Note: the PDK is modified. The flow below ran on IHP SG13G2 with a modified .lib file, in which the cells' delays, pin capacitances and power were randomly rescaled. The results are therefore not those of the original IHP SG13G2. The other PDK files (.lef, .gds, wire RC) are unchanged.

<file path="config.mk">
export PLATFORM = ihp-sg13g2
export DESIGN_NAME = sum_accum
export DESIGN_NICKNAME = d
export VERILOG_FILES = /design/src/rtl/sum_accum_pkg.sv /design/src/rtl/sum_accum_add.sv /design/src/rtl/sum_accum.sv
export SDC_FILE = /design/constraint.sdc
export NUM_CORES = 1
export LEC_CHECK = 0
export ABC_CLOCK_PERIOD_IN_PS = 1040
export BUFFER_PORTS_ARGS = -buffer_cell sg13g2_buf_2
export CAP_MARGIN = 20
export CELL_PAD_IN_SITES_DETAIL_PLACEMENT = 2
export CELL_PAD_IN_SITES_GLOBAL_PLACEMENT = 2
export CORE_UTILIZATION = 38
export CTS_BUF_LIST = sg13g2_buf_8 sg13g2_buf_16
export CTS_CLUSTER_SIZE = 8
export DETAILED_ROUTE_END_ITERATION = 6
export GPL_TIMING_DRIVEN = 0
export LIB_FILES = /design/modified/sg13g2_stdcell_typ_1p20V_25C.lib
export MAX_ROUTING_LAYER = Metal4
export PLACE_DENSITY_LB_ADDON = 0.1
export RECOVER_POWER = 100
export SYNTH_ARGS = -nofsm -noshare
export SYNTH_HDL_FRONTEND = slang
export SYNTH_SLANG_ARGS = --single-unit
</file>
<file path="constraint.sdc">
create_clock -name clock -period 1.04 [get_ports clock]
set_input_delay 0.104 -clock clock [delete_from_list [all_inputs] [get_ports clock]]
set_output_delay 0.104 -clock clock [all_outputs]
set_load 0.005 [all_outputs]
</file>
<file path="src/rtl/sum_accum_pkg.sv">
// Shared types and reset constants for the sum_accum windowed accumulator.
// Optional feature macro used by the slice: SUM_ACCUM_SATURATE_EN.
package sum_accum_pkg;

  typedef enum logic [0:0] {
    ACCUM = 1'b0,
    HOLD  = 1'b1
  } state_e;

  localparam state_e     RST_STATE = ACCUM;
  localparam logic [7:0] RST_COUNT = 8'd0;
  localparam logic       RST_OVF   = 1'b0;

endpackage

</file>
<file path="src/rtl/sum_accum_add.sv">
// Accumulator adder: acc + zero-extended sample -> next acc and overflow flag.
// With SUM_ACCUM_SATURATE_EN the result clamps at all-ones; otherwise it wraps.
module sum_accum_add
  import sum_accum_pkg::*;
#(
  parameter int unsigned OUT_W = 16
) (
  input  logic [OUT_W-1:0] acc,
  input  logic [7:0]       sample,
  output logic [OUT_W-1:0] acc_next,
  output logic             ovf
);

`ifdef SUM_ACCUM_SATURATE_EN
  logic [OUT_W:0] sum_wide;

  always_comb begin
    sum_wide = {1'b0, acc} + (OUT_W + 1)'(sample);
    ovf      = sum_wide[OUT_W];
    acc_next = ovf ? '1 : sum_wide[OUT_W-1:0];
  end
`else
  always_comb begin
    acc_next = acc + OUT_W'(sample);
    ovf      = 1'b0;
  end
`endif

endmodule

</file>
<file path="src/rtl/sum_accum.sv">
// Windowed sample accumulator: sums WINDOW accepted samples (or fewer on flush)
// and holds the total until consumed. Macro SUM_ACCUM_SATURATE_EN selects clamping.
module sum_accum
  import sum_accum_pkg::*;
#(
  parameter int unsigned WINDOW = 4,   // legal 2..255
  parameter int unsigned OUT_W  = 16   // legal 8..32
) (
  input  logic             clock,
  input  logic             reset_n,
  input  logic [7:0]       sig_sum,
  input  logic             in_valid,
  output logic             in_ready,
  input  logic             sig_flush,
  output logic [OUT_W-1:0] out_total,
  output logic [7:0]       out_count,
  output logic             out_ovf,
  output logic             out_valid,
  input  logic             out_ready
);

  localparam logic [7:0] WinCnt = 8'(WINDOW);

  state_e           state_q, state_d;
  logic [OUT_W-1:0] acc_q, acc_d;
  logic [7:0]       cnt_q, cnt_d;
  logic             ovf_q, ovf_d;
  logic [OUT_W-1:0] total_q, total_d;
  logic [7:0]       count_q, count_d;
  logic             out_ovf_q, out_ovf_d;

  logic [OUT_W-1:0] add_next;
  logic             add_ovf;
  logic             accept;
  logic [7:0]       cnt_inc;
  logic [OUT_W-1:0] acc_sel;
  logic             ovf_sel;
  logic             close_win;

  sum_accum_add #(
    .OUT_W(OUT_W)
  ) u_add (
    .acc     (acc_q),
    .sample  (sig_sum),
    .acc_next(add_next),
    .ovf     (add_ovf)
  );

  // Both handshake readies are pure functions of state, so neither output
  // has a combinational path from the opposite-side valid/ready.
  assign in_ready  = (state_q == ACCUM);
  assign out_valid = (state_q == HOLD);
  assign out_total = total_q;
  assign out_count = count_q;
  assign out_ovf   = out_ovf_q;

  always_comb begin
    accept    = in_valid && (state_q == ACCUM);
    cnt_inc   = cnt_q + {7'd0, accept};
    acc_sel   = accept ? add_next : acc_q;
    ovf_sel   = ovf_q | (accept & add_ovf);
    close_win = (accept && (cnt_inc == WinCnt)) ||
                (sig_flush && ((cnt_q != 8'd0) || accept));
  end

  always_comb begin
    state_d   = state_q;
    acc_d     = acc_q;
    cnt_d     = cnt_q;
    ovf_d     = ovf_q;
    total_d   = total_q;
    count_d   = count_q;
    out_ovf_d = out_ovf_q;
    case (state_q)
      ACCUM: begin
        acc_d = acc_sel;
        cnt_d = cnt_inc;
        ovf_d = ovf_sel;
        if (close_win) begin
          total_d   = acc_sel;
          count_d   = cnt_inc;
          out_ovf_d = ovf_sel;
          state_d   = HOLD;
        end
      end
      HOLD: begin
        if (out_ready) begin
          acc_d   = '0;
          cnt_d   = RST_COUNT;
          ovf_d   = RST_OVF;
          state_d = ACCUM;
        end
      end
      default: state_d = RST_STATE;
    endcase
  end

  always_ff @(posedge clock or negedge reset_n) begin
    if (!reset_n) begin
      state_q   <= RST_STATE;
      acc_q     <= '0;
      cnt_q     <= RST_COUNT;
      ovf_q     <= RST_OVF;
      total_q   <= '0;
      count_q   <= RST_COUNT;
      out_ovf_q <= RST_OVF;
    end else begin
      state_q   <= state_d;
      acc_q     <= acc_d;
      cnt_q     <= cnt_d;
      ovf_q     <= ovf_d;
      total_q   <= total_d;
      count_q   <= count_d;
      out_ovf_q <= out_ovf_d;
    end
  end

endmodule

</file>
<file path="ihp-sg13g2_excerpts/config.mk">
# Excerpt of ihp-sg13g2/config.mk
# The design's config.mk overrides what is set with ?=.
export DONT_USE_CELLS += \
sg13g2_lgcp_1 \
sg13g2_sighold \
sg13g2_slgcp_1 \
sg13g2_dfrbp_2
export IO_PLACER_V ?= Metal2
export IO_PLACER_H ?= Metal3
export CORE_MARGIN ?= 17.5
export PLACE_DENSITY ?= 0.65
export MIN_ROUTING_LAYER    ?= Metal2
export MAX_ROUTING_LAYER    ?= Metal5
</file>
<file path="ihp-sg13g2_excerpts/tech.lef">
# Excerpt of ihp-sg13g2/lef/sg13g2_tech.lef
LAYER Metal1
  TYPE ROUTING ;
  DIRECTION HORIZONTAL ;
  PITCH 0.42 ;
  WIDTH 0.16 ;
END Metal1
LAYER Metal2
  TYPE ROUTING ;
  DIRECTION VERTICAL ;
  PITCH 0.48 ;
  WIDTH 0.20 ;
END Metal2
LAYER Metal3
  TYPE ROUTING ;
  DIRECTION HORIZONTAL ;
  PITCH 0.42 ;
  WIDTH 0.20 ;
END Metal3
LAYER Metal4
  TYPE ROUTING ;
  DIRECTION VERTICAL ;
  PITCH 0.48 ;
  WIDTH 0.20 ;
END Metal4
LAYER Metal5
  TYPE ROUTING ;
  DIRECTION HORIZONTAL ;
  PITCH 0.42 ;
  WIDTH 0.20 ;
END Metal5
# Excerpt of ihp-sg13g2/lef/sg13g2_stdcell.lef
SITE CoreSite
  CLASS CORE ;
  SIZE 0.48 BY 3.78 ;
END CoreSite
</file>
<file path="ihp-sg13g2_excerpts/setRC.tcl">
# Excerpt of ihp-sg13g2/setRC.tcl
# Resistance in kohm and capacitance in pF, per um of wire. Final timing uses extracted values instead.
set_layer_rc -layer Metal2 -resistance 2.53519E-03 -capacitance 1.69121E-04
set_layer_rc -layer Metal3 -resistance 1.54329E-03 -capacitance 1.82832E-04
set_layer_rc -layer Metal4 -resistance 6.31424E-04 -capacitance 1.66454E-04
set_layer_rc -layer Metal5 -resistance 6.84051E-04 -capacitance 8.57431E-05
set_wire_rc -signal -resistance 2.07259E-03 -capacitance 1.73072E-04
set_wire_rc -clock -resistance 2.48603E-03 -capacitance 1.44812E-04
</file>
<file path="ihp-sg13g2_excerpts/modified/cells.lib">
/* Modified .lib (not the original IHP SG13G2 values) */
/* Excerpt of the modified library that the flow read. Cells: for some kinds of gate, the type with
   the most total area after synthesis of run 1. Some cells of the worst setup path after layout of
   run 1 are included. Delay tables are given for some arcs of that path, cut to the rows and
   columns near its slews and loads. Of an arc's conditions, only those that set its delay on the
   path are kept. Further tables are examples, with their first few index points only. Everything
   else is left out. */
/* /design/modified/sg13g2_stdcell_typ_1p20V_25C.lib (modified) */
library (sg13g2_stdcell_typ_1p20V_25C) {
  delay_model : table_lookup;
  capacitive_load_unit (1,pf);
  leakage_power_unit : "1pW";
  time_unit : "1ns";
  voltage_unit : "1V";
  input_threshold_pct_fall : 50;
  input_threshold_pct_rise : 50;
  nom_voltage : 1.2;
  output_threshold_pct_fall : 50;
  output_threshold_pct_rise : 50;
  slew_lower_threshold_pct_fall : 20;
  slew_lower_threshold_pct_rise : 20;
  slew_upper_threshold_pct_fall : 80;
  slew_upper_threshold_pct_rise : 80;
  power_lut_template (POWER_7x7ds1) {
    variable_1 : input_transition_time;
    variable_2 : total_output_net_capacitance;
  }
  lu_table_template (TIMING_DELAY_7x7ds1) {
    variable_1 : input_net_transition;
    variable_2 : total_output_net_capacitance;
  }
  power_lut_template (passive_POWER_7x1ds1) {
    variable_1 : input_transition_time;
  }
  cell (sg13g2_a21o_1) {
    area : 12.7008;
    pin (X) {
      direction : "output";
      function : "((A1*A2)+B1)";
      timing () {
        related_pin : "A2";
        timing_sense : positive_unate;
        timing_type : combinational;
        when : "!B1";
        cell_fall (TIMING_DELAY_7x7ds1) {
          index_1 ("0.0186, 0.0966, 0.174");
          index_2 ("0.001, 0.0234, 0.039");
          values ( \
            "0.0744092, 0.122124, 0.148898", \
            "0.097535, 0.145737, 0.172464", \
            "0.113629, 0.16285, 0.189797" \
          );
        }
      }
    }
    pin (A1) {
      direction : "input";
      capacitance : 0.00263605;
    }
    pin (A2) {
      direction : "input";
      capacitance : 0.00272312;
    }
    pin (B1) {
      direction : "input";
      capacitance : 0.00255268;
    }
  }
  cell (sg13g2_a21oi_1) {
    area : 9.072;
    cell_leakage_power : 168.281;
    pin (Y) {
      direction : "output";
      function : "!((A1*A2)+B1)";
    }
    pin (A1) {
      direction : "input";
      capacitance : 0.0029235;
    }
    pin (A2) {
      direction : "input";
      capacitance : 0.00295801;
    }
    pin (B1) {
      direction : "input";
      capacitance : 0.00279194;
    }
  }
  cell (sg13g2_and4_1) {
    area : 14.5152;
    cell_leakage_power : 104.817;
    pin (X) {
      direction : "output";
      function : "(A*B*C*D)";
      timing () {
        related_pin : "A";
        timing_sense : positive_unate;
        timing_type : combinational;
        cell_rise (TIMING_DELAY_7x7ds1) {
          index_1 ("0.0966, 0.174");
          index_2 ("0.001, 0.0234, 0.039");
          values ( \
            "0.113649, 0.179656, 0.215591", \
            "0.133056, 0.199787, 0.235961" \
          );
        }
      }
    }
    pin (A) {
      direction : "input";
      capacitance : 0.00213279;
    }
    pin (B) {
      direction : "input";
      capacitance : 0.00224621;
    }
    pin (C) {
      direction : "input";
      capacitance : 0.00224207;
    }
    pin (D) {
      direction : "input";
      capacitance : 0.00224924;
    }
  }
  cell (sg13g2_buf_1) {
    area : 7.2576;
    cell_leakage_power : 130.174;
    pin (X) {
      direction : "output";
      function : "A";
    }
    pin (A) {
      direction : "input";
      capacitance : 0.00258026;
    }
  }
  cell (sg13g2_buf_2) {
    area : 9.072;
    pin (X) {
      direction : "output";
      function : "A";
      timing () {
        related_pin : "A";
        timing_sense : positive_unate;
        timing_type : combinational;
        cell_fall (TIMING_DELAY_7x7ds1) {
          index_1 ("0.0186, 0.0966");
          index_2 ("0.001, 0.0468");
          values ( \
            "0.0347972, 0.0698638", \
            "0.0554774, 0.0912849" \
          );
        }
      }
    }
    pin (A) {
      direction : "input";
      capacitance : 0.00298596;
    }
  }
  cell (sg13g2_dfrbpq_1) {
    area : 48.9888;
    cell_leakage_power : 765.774;
    pin (Q) {
      direction : "output";
      function : "IQ";
    }
    pin (CLK) {
      direction : "input";
      capacitance : 0.00243732;
      internal_power () {
        rise_power (passive_POWER_7x1ds1) {
          index_1 ("0.0186, 0.0966");
          values ( \
            "0.00607574, 0.00586328" \
          );
        }
      }
    }
    pin (D) {
      direction : "input";
      capacitance : 0.00124927;
    }
    pin (RESET_B) {
      direction : "input";
      capacitance : 0.00447626;
    }
    ff (IQ,IQN) {
      clear : "RESET_B'";
      clocked_on : "CLK";
      next_state : "D";
    }
  }
  cell (sg13g2_dfrbpq_2) {
    area : 50.8032;
    pin (Q) {
      direction : "output";
      function : "IQ";
      timing () {
        related_pin : "CLK";
        timing_sense : non_unate;
        timing_type : rising_edge;
        cell_fall (TIMING_DELAY_7x7ds1) {
          index_1 ("0.0186, 0.0966");
          index_2 ("0.001, 0.0468");
          values ( \
            "0.138441, 0.19021", \
            "0.16963, 0.221339" \
          );
        }
      }
    }
    pin (CLK) {
      direction : "input";
      capacitance : 0.00244557;
    }
    pin (D) {
      direction : "input";
      capacitance : 0.00125249;
    }
    pin (RESET_B) {
      direction : "input";
      capacitance : 0.00451503;
    }
    ff (IQ,IQN) {
      clear : "RESET_B'";
      clocked_on : "CLK";
      next_state : "D";
    }
  }
  cell (sg13g2_inv_1) {
    area : 5.4432;
    cell_leakage_power : 74.3438;
    pin (Y) {
      direction : "output";
      function : "!(A)";
      timing () {
        related_pin : "A";
        timing_sense : negative_unate;
        timing_type : combinational;
        cell_rise (TIMING_DELAY_7x7ds1) {
          index_1 ("0.0186, 0.0966, 0.174");
          index_2 ("0.001, 0.0234, 0.039");
          values ( \
            "0.0170687, 0.0704644, 0.106354", \
            "0.0330617, 0.105725, 0.143044", \
            "0.0410512, 0.133655, 0.175327" \
          );
        }
      }
    }
    pin (A) {
      direction : "input";
      capacitance : 0.00255203;
    }
  }
  cell (sg13g2_mux2_1) {
    area : 18.144;
    cell_leakage_power : 317.777;
    pin (X) {
      direction : "output";
      function : "(!S*A0)+(S*A1)";
      timing () {
        related_pin : "A0";
        timing_sense : positive_unate;
        timing_type : combinational;
        cell_rise (TIMING_DELAY_7x7ds1) {
          index_1 ("0.0186, 0.0966");
          index_2 ("0.001, 0.0234");
          values ( \
            "0.0544337, 0.103091", \
            "0.0789026, 0.127789" \
          );
        }
      }
    }
    pin (A0) {
      direction : "input";
      capacitance : 0.00294738;
    }
    pin (A1) {
      direction : "input";
      capacitance : 0.00305769;
    }
    pin (S) {
      direction : "input";
      capacitance : 0.00535333;
    }
  }
  cell (sg13g2_nand2_1) {
    area : 7.2576;
    cell_leakage_power : 60.1217;
    pin (Y) {
      direction : "output";
      function : "!(A*B)";
      timing () {
        related_pin : "A";
        timing_sense : negative_unate;
        timing_type : combinational;
        cell_rise (TIMING_DELAY_7x7ds1) {
          index_1 ("0.0186, 0.0966, 0.174");
          index_2 ("0.001, 0.0234, 0.039");
          values ( \
            "0.0152211, 0.0581964, 0.0871643", \
            "0.0292828, 0.0867737, 0.116775", \
            "0.0363001, 0.109416, 0.143001" \
          );
        }
      }
      internal_power () {
        related_pin : "B";
        rise_power (POWER_7x7ds1) {
          index_1 ("0.0186, 0.0966");
          index_2 ("0.001, 0.0234, 0.039");
          values ( \
            "0.00163043, 0.00175375, 0.00173312", \
            "0.00150292, 0.00163996, 0.00164431" \
          );
        }
      }
    }
    pin (A) {
      direction : "input";
      capacitance : 0.00300137;
    }
    pin (B) {
      direction : "input";
      capacitance : 0.00309724;
    }
  }
  cell (sg13g2_nor2_1) {
    area : 7.2576;
    cell_leakage_power : 95.362;
    pin (Y) {
      direction : "output";
      function : "!(A+B)";
    }
    pin (A) {
      direction : "input";
      capacitance : 0.00316231;
    }
    pin (B) {
      direction : "input";
      capacitance : 0.00303582;
    }
  }
  cell (sg13g2_nor4_2) {
    area : 21.7728;
    pin (Y) {
      direction : "output";
      function : "!(A+B+C+D)";
      timing () {
        related_pin : "A";
        timing_sense : negative_unate;
        timing_type : combinational;
        cell_rise (TIMING_DELAY_7x7ds1) {
          index_1 ("0.0186, 0.0966");
          index_2 ("0.001, 0.0468");
          values ( \
            "0.082291, 0.285724", \
            "0.101128, 0.304969" \
          );
        }
      }
    }
    pin (A) {
      direction : "input";
      capacitance : 0.00598924;
    }
    pin (B) {
      direction : "input";
      capacitance : 0.00594585;
    }
    pin (C) {
      direction : "input";
      capacitance : 0.00589894;
    }
    pin (D) {
      direction : "input";
      capacitance : 0.00575533;
    }
  }
  cell (sg13g2_o21ai_1) {
    area : 9.072;
    cell_leakage_power : 189.96;
    pin (Y) {
      direction : "output";
      function : "!((A1+A2)*B1)";
      timing () {
        related_pin : "A1";
        timing_sense : negative_unate;
        timing_type : combinational;
        cell_fall (TIMING_DELAY_7x7ds1) {
          index_1 ("0.0186, 0.0966, 0.174");
          index_2 ("0.001, 0.0234");
          values ( \
            "0.0273422, 0.0834166", \
            "0.0431952, 0.104167", \
            "0.0530327, 0.121716" \
          );
        }
      }
      internal_power () {
        related_pin : "B1";
        rise_power (POWER_7x7ds1) {
          index_1 ("0.0186, 0.0966, 0.174");
          index_2 ("0.001, 0.0234, 0.039");
          values ( \
            "0.00158805, 0.00206962, 0.00206247", \
            "0.00144423, 0.0018483, 0.00188484", \
            "0.00158327, 0.00171265, 0.00184052" \
          );
        }
      }
    }
    pin (A1) {
      direction : "input";
      capacitance : 0.00367499;
    }
    pin (A2) {
      direction : "input";
      capacitance : 0.00364125;
    }
    pin (B1) {
      direction : "input";
      capacitance : 0.0034985;
    }
  }
  cell (sg13g2_or2_1) {
    area : 9.072;
    cell_leakage_power : 112.597;
    pin (X) {
      direction : "output";
      function : "(A+B)";
      timing () {
        related_pin : "A";
        timing_sense : positive_unate;
        timing_type : combinational;
        cell_rise (TIMING_DELAY_7x7ds1) {
          index_1 ("0.0186, 0.0966, 0.174");
          index_2 ("0.001, 0.0234, 0.039");
          values ( \
            "0.0462207, 0.10032, 0.135935", \
            "0.0766949, 0.131223, 0.166881", \
            "0.0963475, 0.151588, 0.187213" \
          );
        }
      }
    }
    pin (A) {
      direction : "input";
      capacitance : 0.00286375;
    }
    pin (B) {
      direction : "input";
      capacitance : 0.00266466;
    }
  }
  cell (sg13g2_tielo) {
    area : 7.2576;
    cell_leakage_power : 41.6506;
    pin (L_LO) {
      direction : "output";
      function : "0";
    }
  }
  cell (sg13g2_xnor2_1) {
    area : 14.5152;
    cell_leakage_power : 233.72;
    pin (Y) {
      direction : "output";
      function : "!(A^B)";
      timing () {
        related_pin : "A";
        timing_sense : non_unate;
        timing_type : combinational;
        cell_rise (TIMING_DELAY_7x7ds1) {
          index_1 ("0.0186, 0.0966");
          index_2 ("0.001, 0.0234, 0.039");
          values ( \
            "0.0582038, 0.199464, 0.295691", \
            "0.0876734, 0.233884, 0.330501" \
          );
        }
      }
    }
    pin (A) {
      direction : "input";
      capacitance : 0.00460987;
    }
    pin (B) {
      direction : "input";
      capacitance : 0.00417241;
    }
  }
}
</file>
(results with the modified .lib)
Cells and area after synthesis of run 1, for the excerpt's cell types:

Instances and area
* dfrbpq_1: number 49, area of all instances 2400.5 µm²
* o21ai_1: number 57, area of all instances 517.1 µm²
* nand2_1: number 54, area of all instances 391.9 µm²
* xnor2_1: number 18, area of all instances 261.3 µm²
* nor2_1: number 27, area of all instances 196.0 µm²
* mux2_1: number 10, area of all instances 181.4 µm²
* a21oi_1: number 17, area of all instances 154.2 µm²
* inv_1: number 18, area of all instances 98.0 µm²
* a21o_1: number 7, area of all instances 88.9 µm²
* buf_1: number 10, area of all instances 72.6 µm²
* or2_1: number 7, area of all instances 63.5 µm²
* and4_1: number 2, area of all instances 29.0 µm²
* tielo: number 1, area of all instances 7.3 µm²
* types not in the excerpt (16): number 66, area of all instances 702.1 µm²
* all cells: number 343, area of all instances 5163.7 µm²

Worst setup path after layout of run 1, arc by arc:

Extracted parasitics: loads include the wires, and delays are computed at the effective capacitance, not at the whole load.

* kind: reg2reg
* launch clock arrival: 0.0954 ns

Arcs
* dfrbpq_2: timing arc CLK -> Q, transitions rise -> fall, wire delay to the input 0.0000 ns, slew at the input 0.0170 ns, load 0.0133 pF, cell delay 0.1517 ns
* nor4_2: timing arc A -> Y, transitions fall -> rise, wire delay to the input 0.0002 ns, slew at the input 0.0279 ns, load 0.0090 pF, cell delay 0.1202 ns
* and4_1: timing arc A -> X, transitions rise -> rise, wire delay to the input 0.0001 ns, slew at the input 0.1003 ns, load 0.0085 pF, cell delay 0.1367 ns
* o21ai_1: timing arc A1 -> Y, transitions rise -> fall, wire delay to the input 0.0001 ns, slew at the input 0.0462 ns, load 0.0093 pF, cell delay 0.0544 ns
* a21o_2: timing arc A2 -> X, transitions fall -> fall, wire delay to the input 0.0001 ns, slew at the input 0.0461 ns, load 0.0222 pF, cell delay 0.1276 ns
* buf_8: timing arc A -> X, transitions fall -> fall, wire delay to the input 0.0005 ns, slew at the input 0.0430 ns, load 0.0365 pF, cell delay 0.0496 ns
* buf_4: timing arc A -> X, transitions fall -> fall, wire delay to the input 0.0004 ns, slew at the input 0.0165 ns, load 0.0244 pF, cell delay 0.0442 ns
* buf_8: timing arc A -> X, transitions fall -> fall, wire delay to the input 0.0001 ns, slew at the input 0.0184 ns, load 0.0498 pF, cell delay 0.0452 ns
* buf_2: timing arc A -> X, transitions fall -> fall, wire delay to the input 0.0007 ns, slew at the input 0.0188 ns, load 0.0146 pF, cell delay 0.0452 ns
* buf_4: timing arc A -> X, transitions fall -> fall, wire delay to the input 0.0001 ns, slew at the input 0.0196 ns, load 0.0486 pF, cell delay 0.0542 ns
* a21o_1: timing arc A2 -> X, transitions fall -> fall, wire delay to the input 0.0001 ns, slew at the input 0.0288 ns, load 0.0026 pF, cell delay 0.0809 ns

* data arrival time: 1.0077 ns
* data required time: 1.0421 ns
* setup slack: 0.0344 ns

(results with the modified .lib)
==> results.yml, run 1 <==
global_routing:
  grt.total_usage: 0.0994
  grt_first_pass_wirelength_mm: 19.1
  grt_pass1_vias: 2886
  antenna_found_initial: 0
  grt-ovfl-total: 0
  grt_max_degree: 9
worst_hold_path:
  hold_path_class: "in -> reg"
clocking:
  numCtsBuffers: 9
  clk_pin_slew_worst_paths_ns: 0.02
  root_buffer: "buf_8"
  worstSkewPairLatency_ns: 0.10
  clock_path_buffers: 2
  cts_hold_buf: 0
  clock-sinks: 49
  cts_tree: "built"
  ctsHtreeMaxLevel: 3
placement:
  place_area_mm2: 0.00566
  io_buffers: 38
  gp_congestion: 0.578
  dp_hpwl_mm: 8.96
route:
  metal2Wirelength_mm: 7.08
  firstDrtPassIters: 4
  route.metal4.wl_um: 63
  vias: 2709
  ant_nets: 0
  drt-total-wl_mm: 12.5
  dr_wl_metal3_mm: 5.32
  viasPerCell: 6.01
  avgRoutedWirePerCell_um: 27.6
  routed.top_layer: "Metal4"
  drtIter0Drc: 129
  drc: 0
critical_path:
  rrSetupSlack_ns: 0.03
  start_kind: "flop"
  crit_arrival_ns: 1.01
  cp_num_buf_inv: 5
  path_class: "reg -> reg"
  worst_ep_required_time_ns: 1.04
  cp_slowest_cell: "dfrbpq_2"
  crit_chain: "nor4_2 -> and4_1 -> o21ai_1 -> a21o_2 -> buf_8 -> buf_4 -> buf_8 -> buf_2 -> buf_4 -> a21o_1"
  critPathMaxStageDelay_ns: 0.15
  cp_max_fo: 8
  end_kind: "flop"
  cp_top_family: "simple AND/OR/NAND/NOR gates"
cells_and_area:
  nets: 459
  diodes: 0
  final_util: 0.481
  area_growth_pct: 22.8
  drive_above_1_share: 0.180
  layout_common_cells: "57 x o21ai_1, 52 x nand2_1, 52 x buf_1"
  stdcell_area_mm2: 0.00634
  final_common_cell: "o21ai_1"
  fillers: 881
sta:
  hold_violations: 0
  grt_setup_unrepaired: "true"
  max_freq_ghz: 0.994
  finalCritPeriodShare: 0.967
  drv_fanout: 0
  drv_slew: 0
  tightestPinTransition_ns: 0.209
  skew_ns: 0.00250
  finalSetupViolations: 0
  maxSlewHeadroom: 0.917
  fin_crit_ns: 1.01
floorplan:
  dieHeight_um: 152
  rows: 30
  core-area_mm2: 0.0132
  die_area_mm2: 0.0230
  tapCellCount: 0
  ioPinCount: 40
  die-width_um: 152
  start_util: 0.392
power:
  switching_share: 0.401
  ir_drop_uv: 6610
  p_int_mw: 3.14
  pwr-share-comb: 0.409
  power_density_mw_per_mm2: 827
  p_switching_mw: 2.10
  p_leak_nw: 366
  pwr-share-clk: 0.195
  seq_power_share: 0.395
synthesis:
  avgSynthCellArea_um2: 15.1
  post-synth-top-area-cell: "dfrbpq_1"
  ys_warn_count: 1
  synth_top_area_frac: 0.465
  synthTopCellsByArea: "dfrbpq_1 46%, o21ai_1 10%, nand2_1 7.6%"
  syn_inst: 343
  synth-main-ff-cell: "dfrbpq_1"
  synth_nets: 356
  netlist_area_mm2: 0.00516
  seq_area_frac_synth: 0.465
  synth-seq-cells: 49
  synth_cell_types: 29
run:
  max_cap_violations: 0
outcome:
  status: "finished clean"
==> through the flow <==
step           setup WS, ns  instances  total power [mW]  hold WS (ns)  setup TNS [ns]
2_1_floorplan        0.0831        343              3.14         0.184               0
4_1_cts            0.000581        426              5.10         0.136               0
3_3_place_gp         -0.105        381              3.76         0.206           -2.15
6_report             0.0344        451              5.24         0.143               0
3_5_place_dp         -0.255        402              3.95         0.209           -5.97
5_1_grt             -0.0285        451              5.64         0.156          -0.221
==> worst register-to-register path: stages (launching register included) <==
cell and delay [ns]:
dfrbpq_2 0.15, nor4_2 0.12, and4_1 0.14, o21ai_1 0.05
a21o_2 0.13, buf_8 0.05, buf_4 0.04, buf_8 0.05
buf_2 0.05, buf_4 0.05, a21o_1 0.08
==> layout make-up <==
| cell class | count | area [µm²] | share of cell area |
|---|---|---|---|
| Multi-Input combinational cell | 264 | 2630 | 0.415 |
| Sequential cell | 49 | 2410 | 0.381 |
| Timing Repair Buffer | 93 | 833 | 0.131 |
| Clock buffer | 9 | 212 | 0.0335 |
| Buffer | 10 | 105 | 0.0166 |
| Inverter | 18 | 98.0 | 0.0155 |
| Clock inverter | 7 | 38.1 | 0.00601 |
| Tie cell | 1 | 7.26 | 0.00114 |
==> path summary, 6_finish.rpt <==
check                                   from            end  depth (start not counted)
worst max-delay path                cnt_q[2]  out_total[13]                         10
worst min-delay path               out_ready       cnt_q[2]                          3
worst max register to register      cnt_q[2]  out_total[13]                         10
worst min register to register  out_total[8]   out_total[8]                          2
max in group asynchronous            reset_n       acc_q[0]                          4
min in group asynchronous            reset_n      out_valid                          3
==> sequential cells by signal, summed over array words and instances, names as in the netlist <==
name	cells
cnt_q	8
out_total	16
out_count	8
acc_q	16
out_valid	1
==> Yosys cell counts (all sizes together) (3+ instances only) <==
library cell	n
and2	3
nand2	54
nand3b	4
a21o	7
buf	11
dfrbpq	49
mux2	10
or2	7
nand2b	6
nor3	5
o21ai	57
inv	18
a21oi	17
nor2	28
nand3	22
xnor2	18
xor2	7
nor2b	3
nand4	5
==> power groups by stage <==
stage | sequential [mW] | clock, mW | combinational, mW
after floorplan | 2.02 | 0 | 1.12
after global routing | 2.12 | 1.12 | 2.40
after detailed placement | 2.08 | 0 | 1.87
after CTS | 2.07 | 1.04 | 1.99
final | 2.07 | 1.02 | 2.15
after global placement | 2.09 | 0 | 1.67
==> what timing repair did <==
item                       CTS  global route
setup endpoints to repair   35            31
cloned                       0             0
pin swaps                    8            10
resized for setup           24            21
setup buffers                8            27
==> logic make-up (layout without fill, tap and decap cells) <==
| family | after synthesis | after routing | share of synthesized area |
|---|---|---|---|
| AO/OA/AOI/OAI | 85 | 85 | 0.157 |
| XOR/XNOR | 25 | 25 | 0.0703 |
| buffers and inverters | 29 | 137 | 0.0358 |
| flip-flops | 49 | 49 | 0.465 |
| multiplexers | 10 | 10 | 0.0351 |
| other | 1 | 1 | 0.00141 |
| AND/OR/NAND/NOR | 144 | 144 | 0.235 |
==> routing by layer <==
layer,track usage,vias to the layer above
Metal1,-,1426
Metal5,-,-
Metal3,0.110,11
Metal4,0,0
Metal2,0.185,1272
(Power assumes the default switching activity.)
==> run 2, diff against run 1 <==
--- a/config.mk
+++ b/config.mk
@@ -8,16 +8,15 @@
 export ABC_CLOCK_PERIOD_IN_PS = 1040
 export BUFFER_PORTS_ARGS = -buffer_cell sg13g2_buf_2
 export CAP_MARGIN = 20
-export CELL_PAD_IN_SITES_DETAIL_PLACEMENT = 2
-export CELL_PAD_IN_SITES_GLOBAL_PLACEMENT = 2
-export CORE_UTILIZATION = 38
+export CORE_MARGIN = 24
+export CORE_UTILIZATION = 50
 export CTS_BUF_LIST = sg13g2_buf_8 sg13g2_buf_16
 export CTS_CLUSTER_SIZE = 8
 export DETAILED_ROUTE_END_ITERATION = 6
 export GPL_TIMING_DRIVEN = 0
 export LIB_FILES = /design/modified/sg13g2_stdcell_typ_1p20V_25C.lib
 export MAX_ROUTING_LAYER = Metal4
-export PLACE_DENSITY_LB_ADDON = 0.1
+export PLACE_DENSITY = 0.72
 export RECOVER_POWER = 100
 export SYNTH_ARGS = -nofsm -noshare
 export SYNTH_HDL_FRONTEND = slang
(results with the modified .lib)
==> run 2 against run 1 <==
- clock power barely moved
- worst setup slack got worse by 0.0083 ns
- wire length fell by 17%
- via count fell by 3.3%
- hold slack got worse by 0.0031 ns
- sequential cell count did not move
- cell count fell by 2.9%
- critical path type unchanged
- fmax fell by 0.81%
- sequential power barely moved
- non-clock buffer count fell by 13
==> results.yml, run 2 (synthesis results as in run 1) <==
clocking:
  root_buffer: "buf_8"
  worstSkewPairLatency_ns: 0.10
  clock-sinks: 49
  cts_hold_buf: 0
  cts_tree: "built"
  ctsHtreeMaxLevel: 3
  clock_path_buffers: 2
  numCtsBuffers: 9
  clk_pin_slew_worst_paths_ns: 0.02
route:
  drc: 0
  drtIter0Drc: 202
  viasPerCell: 5.98
  drt-total-wl_mm: 10.4
  ant_nets: 0
  vias: 2619
  firstDrtPassIters: 4
  avgRoutedWirePerCell_um: 23.7
cells_and_area:
  nets: 446
  final_util: 0.622
  final_common_cell: "buf_1"
  layout_common_cells: "63 x buf_1, 57 x o21ai_1, 54 x nand2_1"
  drive_above_1_share: 0.123
  stdcell_count: 438
  diodes: 0
  area_growth_pct: 20.0
placement:
  pre_cts_ws_ns: -0.218
  gp_congestion: 0.573
  dp.cells: 404
  io_buffers: 38
  dp_hpwl_mm: 7.81
critical_path:
  r2r_cells: 10
  worst_ep_required_time_ns: 1.04
  rr_endpoint: "out_total[12]"
  rrSetupSlack_ns: 0.03
  endpoint: "out_total[12]"
  crit_cells: 10
  cp_max_fo: 8
  start_kind: "flop"
  critPathLaunch: "cnt_q[6]"
  critPathMaxStageDelay_ns: 0.17
  r2r_start: "cnt_q[6]"
  cp_num_buf_inv: 5
  path_class: "reg -> reg"
  crit_chain: "nor2_1 -> and4_1 -> o21ai_1 -> a21o_1 -> buf_8 -> buf_2 -> buf_4 -> buf_2 -> buf_8 -> a21o_1"
  crit_arrival_ns: 1.01
  cp_top_family: "compound AO/OA/AOI/OAI gates"
  cp_slowest_cell: "dfrbpq_1"
  end_kind: "flop"
floorplan:
  rows: 26
  die_area_mm2: 0.0224
  start_util: 0.519
  tapCellCount: 0
  dieHeight_um: 150
  die-width_um: 150
  ioPinCount: 40
  core-area_mm2: 0.00995
global_routing:
  grt_first_pass_wirelength_mm: 16.2
  grt_pass1_vias: 2551
  grt.total_usage: 0.0878
  grt-ovfl-total: 0
  antenna_found_initial: 0
  grt_max_degree: 9
sta:
  skew_ns: 0.00380
  maxSlewHeadroom: 0.936
  tightestPinTransition_ns: 0.161
  max_freq_ghz: 0.986
  finalSetupViolations: 0
  finalCritPeriodShare: 0.975
  fin_crit_ns: 1.01
  drv_slew: 0
  finalWorstSetupSlack_ns: 0.0261
  drv_fanout: 0
  hold_violations: 0
worst_hold_path:
  hold_path_class: "in -> reg"
power:
  power_density_mw_per_mm2: 820
  p_leak_nw: 234
  ir_drop_uv: 7200
outcome:
  status: "finished clean"
run:
  max_cap_violations: 0
## run 2: changes by cell type in the layout (fill, tap and decap cells not counted), sizes merged
cell / delta
buf: -13
## run 2: where the power goes
part	internal, mW	total, mW	switching [mW]
Clock	0.521	0.998	0.477
Sequential	1.78	2.08	0.301
Combinational	0.803	2.00	1.20
## run 2: worst min path at each step
stage,start,cells past startpoint,to
after detailed placement,cnt_q[0],1,cnt_q[0]
after CTS,out_ready,3,cnt_q[2]
after global routing,in_valid,4,cnt_q[0]
after floorplan,reset_n,0,acc_q[0]
after global placement,out_count[1],2,out_count[1]
final,out_ready,3,cnt_q[2]
## run 2: final cells by class
type	instances	area, µm²
flip-flops and latches	49	2420
inverters	18	98.0
repair buffers	81	720
clock buffers	9	212
tie cells	1	7.26
multi-input cells	264	2610
fillers	553	3760
plain buffers	9	87.1
clock inverters	7	38.1
## run 2: worst min-delay path: stages
cell and delay (ns):
buf_2 0.04, nand3b_1 0.05, o21ai_1 0.02
## run 2: metrics by stage
| step | TNS, ns | instance area (µm²) | hold WS (ns) | power [mW] |
|---|---|---|---|---|
| 4_1_cts | 0 | 6080 | 0.133 | 5.00 |
| 3_3_place_gp | -1.95 | 5510 | 0.206 | 3.71 |
| 5_1_grt | -0.227 | 6190 | 0.142 | 5.47 |
| 6_report | 0 | 6190 | 0.140 | 5.08 |
| 2_1_floorplan | 0 | 5160 | 0.184 | 3.14 |
| 3_5_place_dp | -4.87 | 5680 | 0.206 | 3.87 |
## run 2: layer usage
| layer | GRT usage | part of all wire | vias up | routed length [µm] |
|---|---|---|---|---|
| Metal4 | 0 | 0.019 | 0 | 192 |
| Metal1 | - | - | 1392 | - |
| Metal5 | - | 0 | - | 0 |
| Metal2 | 0.163 | 0.55 | 1180 | 5750 |
| Metal3 | 0.0974 | 0.43 | 47 | 4430 |
## run 2: repair_timing
item / 4_1_cts / 5_1_grt
setup endpoints to repair: 35 / 29
hold endpoints to repair: 0 / 0
pin swaps: 6 / 6
resized for setup: 25 / 20
setup buffers: 6 / 14
==> run 3, diff against run 2 <==
--- a/config.mk
+++ b/config.mk
@@ -5,10 +5,10 @@
 export SDC_FILE = /design/constraint.sdc
 export NUM_CORES = 1
 export LEC_CHECK = 0
-export ABC_CLOCK_PERIOD_IN_PS = 1040
+export ABC_CLOCK_PERIOD_IN_PS = 1000
 export BUFFER_PORTS_ARGS = -buffer_cell sg13g2_buf_2
 export CAP_MARGIN = 20
-export CORE_MARGIN = 24
+export CORE_MARGIN = 22
 export CORE_UTILIZATION = 50
 export CTS_BUF_LIST = sg13g2_buf_8 sg13g2_buf_16
 export CTS_CLUSTER_SIZE = 8
==> constraint.sdc (replaced) <==
create_clock -name clock -period 1 [get_ports clock]
set_input_delay 0.1 -clock clock [delete_from_list [all_inputs] [get_ports clock]]
set_output_delay 0.1 -clock clock [all_outputs]
set_load 0.005 [all_outputs]
(results with the modified .lib)
==> run 3 against run 2 <==
- non-clock buffer count rose by 10
- wire length rose by 4.8%
- register-to-register slack barely moved
- total power rose by 7.4%
- first-iteration DRC count fell by 28%
- critical endpoint is now out_total[7]
==> results.yml, run 3 (synthesis results as in run 1) <==
outcome:
  status: "finished clean"
sta:
  drv_fanout: 0
  hold_violations: 0
  max_freq_ghz: 1.03
  grt_setup_unrepaired: "true"
  tightestPinTransition_ns: 0.171
  finalSetupViolations: 0
  maxSlewHeadroom: 0.932
  tns_ns: 0
  drv_slew: 0
  finalCritPeriodShare: 0.967
  skew_ns: 0.00207
  fin_crit_ns: 0.967
clocking:
  clock-sinks: 49
  ctsHtreeMaxLevel: 3
  clock_path_buffers: 2
  worstSkewPairLatency_ns: 0.09
  numCtsBuffers: 9
  cts_tree: "built"
  cts_hold_buf: 0
  clk_pin_slew_worst_paths_ns: 0.02
  root_buffer: "buf_8"
cells_and_area:
  nets: 456
  drive_above_1_share: 0.132
  stdcell_area_mm2: 0.00633
  area_growth_pct: 22.6
  fillers: 538
  diodes: 0
  seq_area_mm2: 0.00242
  final_common_cell: "buf_1"
  multi_input_area_mm2: 0.00263
  layout_common_cells: "71 x buf_1, 57 x o21ai_1, 52 x nand2_1"
power:
  p_int_mw: 3.34
  seq_power_share: 0.394
  p_leak_nw: 231
  ir_drop_uv: 9360
  pwr-share-clk: 0.190
  power_density_mw_per_mm2: 861
  switching_share: 0.387
  p_switching_mw: 2.11
  pwr-share-comb: 0.416
  design_power_total_mw: 5.45
placement:
  gp_congestion: 0.606
  dp_hpwl_mm: 8.14
  place_area_mm2: 0.00566
  io_buffers: 38
floorplan:
  die_area_mm2: 0.0212
  die-width_um: 146
  core-area_mm2: 0.00995
  rows: 26
  start_util: 0.519
  dieHeight_um: 146
  ioPinCount: 40
  tapCellCount: 0
route:
  drt-total-wl_mm: 10.9
  metal2Wirelength_mm: 5.85
  drtIter0Drc: 145
  avgRoutedWirePerCell_um: 24.3
  dr_wl_metal3_mm: 4.48
  viasPerCell: 6.11
  drc: 0
  ant_nets: 0
  route.metal4.wl_um: 537
  firstDrtPassIters: 4
  vias: 2737
worst_hold_path:
  hold_path_class: "in -> reg"
  holdPathEnd: "cnt_q[2]"
  worstHoldPathCells: 3
  min_from: "out_ready"
global_routing:
  antenna_found_initial: 0
  grt_first_pass_wirelength_mm: 17.4
  grt_pass1_vias: 2712
  grt-ovfl-total: 0
  grt_max_degree: 9
  grt.total_usage: 0.0985
critical_path:
  critPathLaunch: "cnt_q[4]"
  crit_chain: "nor4_2 -> and4_1 -> o21ai_1 -> a21o_1 -> buf_8 -> buf_1 -> or2_1 -> a21o_1 -> nand3_1"
  cpMostUsedCell: "a21o_1"
  cp_num_buf_inv: 2
  rrSetupSlack_ns: 0.03
  worst_ep_required_time_ns: 1.00
  cp_max_fo: 7
  crit_arrival_ns: 0.97
  r2r_cells: 9
  rr_endpoint: "out_total[7]"
  end_kind: "flop"
  r2r_start: "cnt_q[4]"
  critPathMaxStageDelay_ns: 0.15
  start_kind: "flop"
  cp_slowest_cell: "dfrbpq_2"
  path_class: "reg -> reg"
  cp_top_family: "simple AND/OR/NAND/NOR gates"
run:
  max_cap_violations: 0
run 3: layout make-up:
type	instances	area share
Clock inverter	7	0.00602
Sequential cell	49	0.382
Inverter	18	0.0155
Timing Repair Buffer	91	0.130
Buffer	9	0.0172
Multi-Input combinational cell	264	0.415
Clock buffer	9	0.0335
Tie cell	1	0.00115
run 3: metal layers:
| layer | global-route usage | vias up | part of all wire |
|---|---|---|---|
| Metal1 | - | 1418 | - |
| Metal2 | 0.191 | 1241 | 0.54 |
| Metal3 | 0.103 | 78 | 0.41 |
| Metal4 | 0 | 0 | 0.049 |
| Metal5 | - | - | 0 |
run 3: worst max-delay path by stage:
stage | depth (start not counted) | end
2_1_floorplan | 8 | out_total[12]
3_3_place_gp | 8 | out_total[12]
3_5_place_dp | 11 | out_total[13]
4_1_cts | 13 | out_total[15]
5_1_grt | 10 | out_count[7]
6_report | 9 | out_total[7]
run 3: tightest hold or removal path, cell delays in order:
cell      delay [ns]
buf_2           0.04
nand3b_1        0.04
o21ai_1         0.02
run 3: power groups by stage:
stage	combinational (mW)	clock [mW]	sequential, mW
after global routing	2.53	1.13	2.19
after CTS	2.10	1.06	2.14
after floorplan	1.17	0	2.10
after global placement	1.70	0	2.15
after detailed placement	1.88	0	2.16
final	2.27	1.04	2.15
run 3: what timing repair did:
item                                    CTS  global route
endpoints found under the setup margin   36            26
setup buffers                            15            17
pin swaps                                 9            14
gates resized for setup                  35            19
run 3: metrics by stage:
stage | std cells | setup WS (ns) | hold slack, ns | util
global route | 448 | -0.0183 | 0.139 | 0.636
CTS | 432 | 0.00774 | 0.130 | 0.620
global placement | 381 | -0.135 | 0.206 | 0.553
floorplan | 343 | 0.0431 | 0.180 | -
finish | 448 | 0.0328 | 0.139 | 0.636
detailed placement | 402 | -0.294 | 0.209 | 0.569
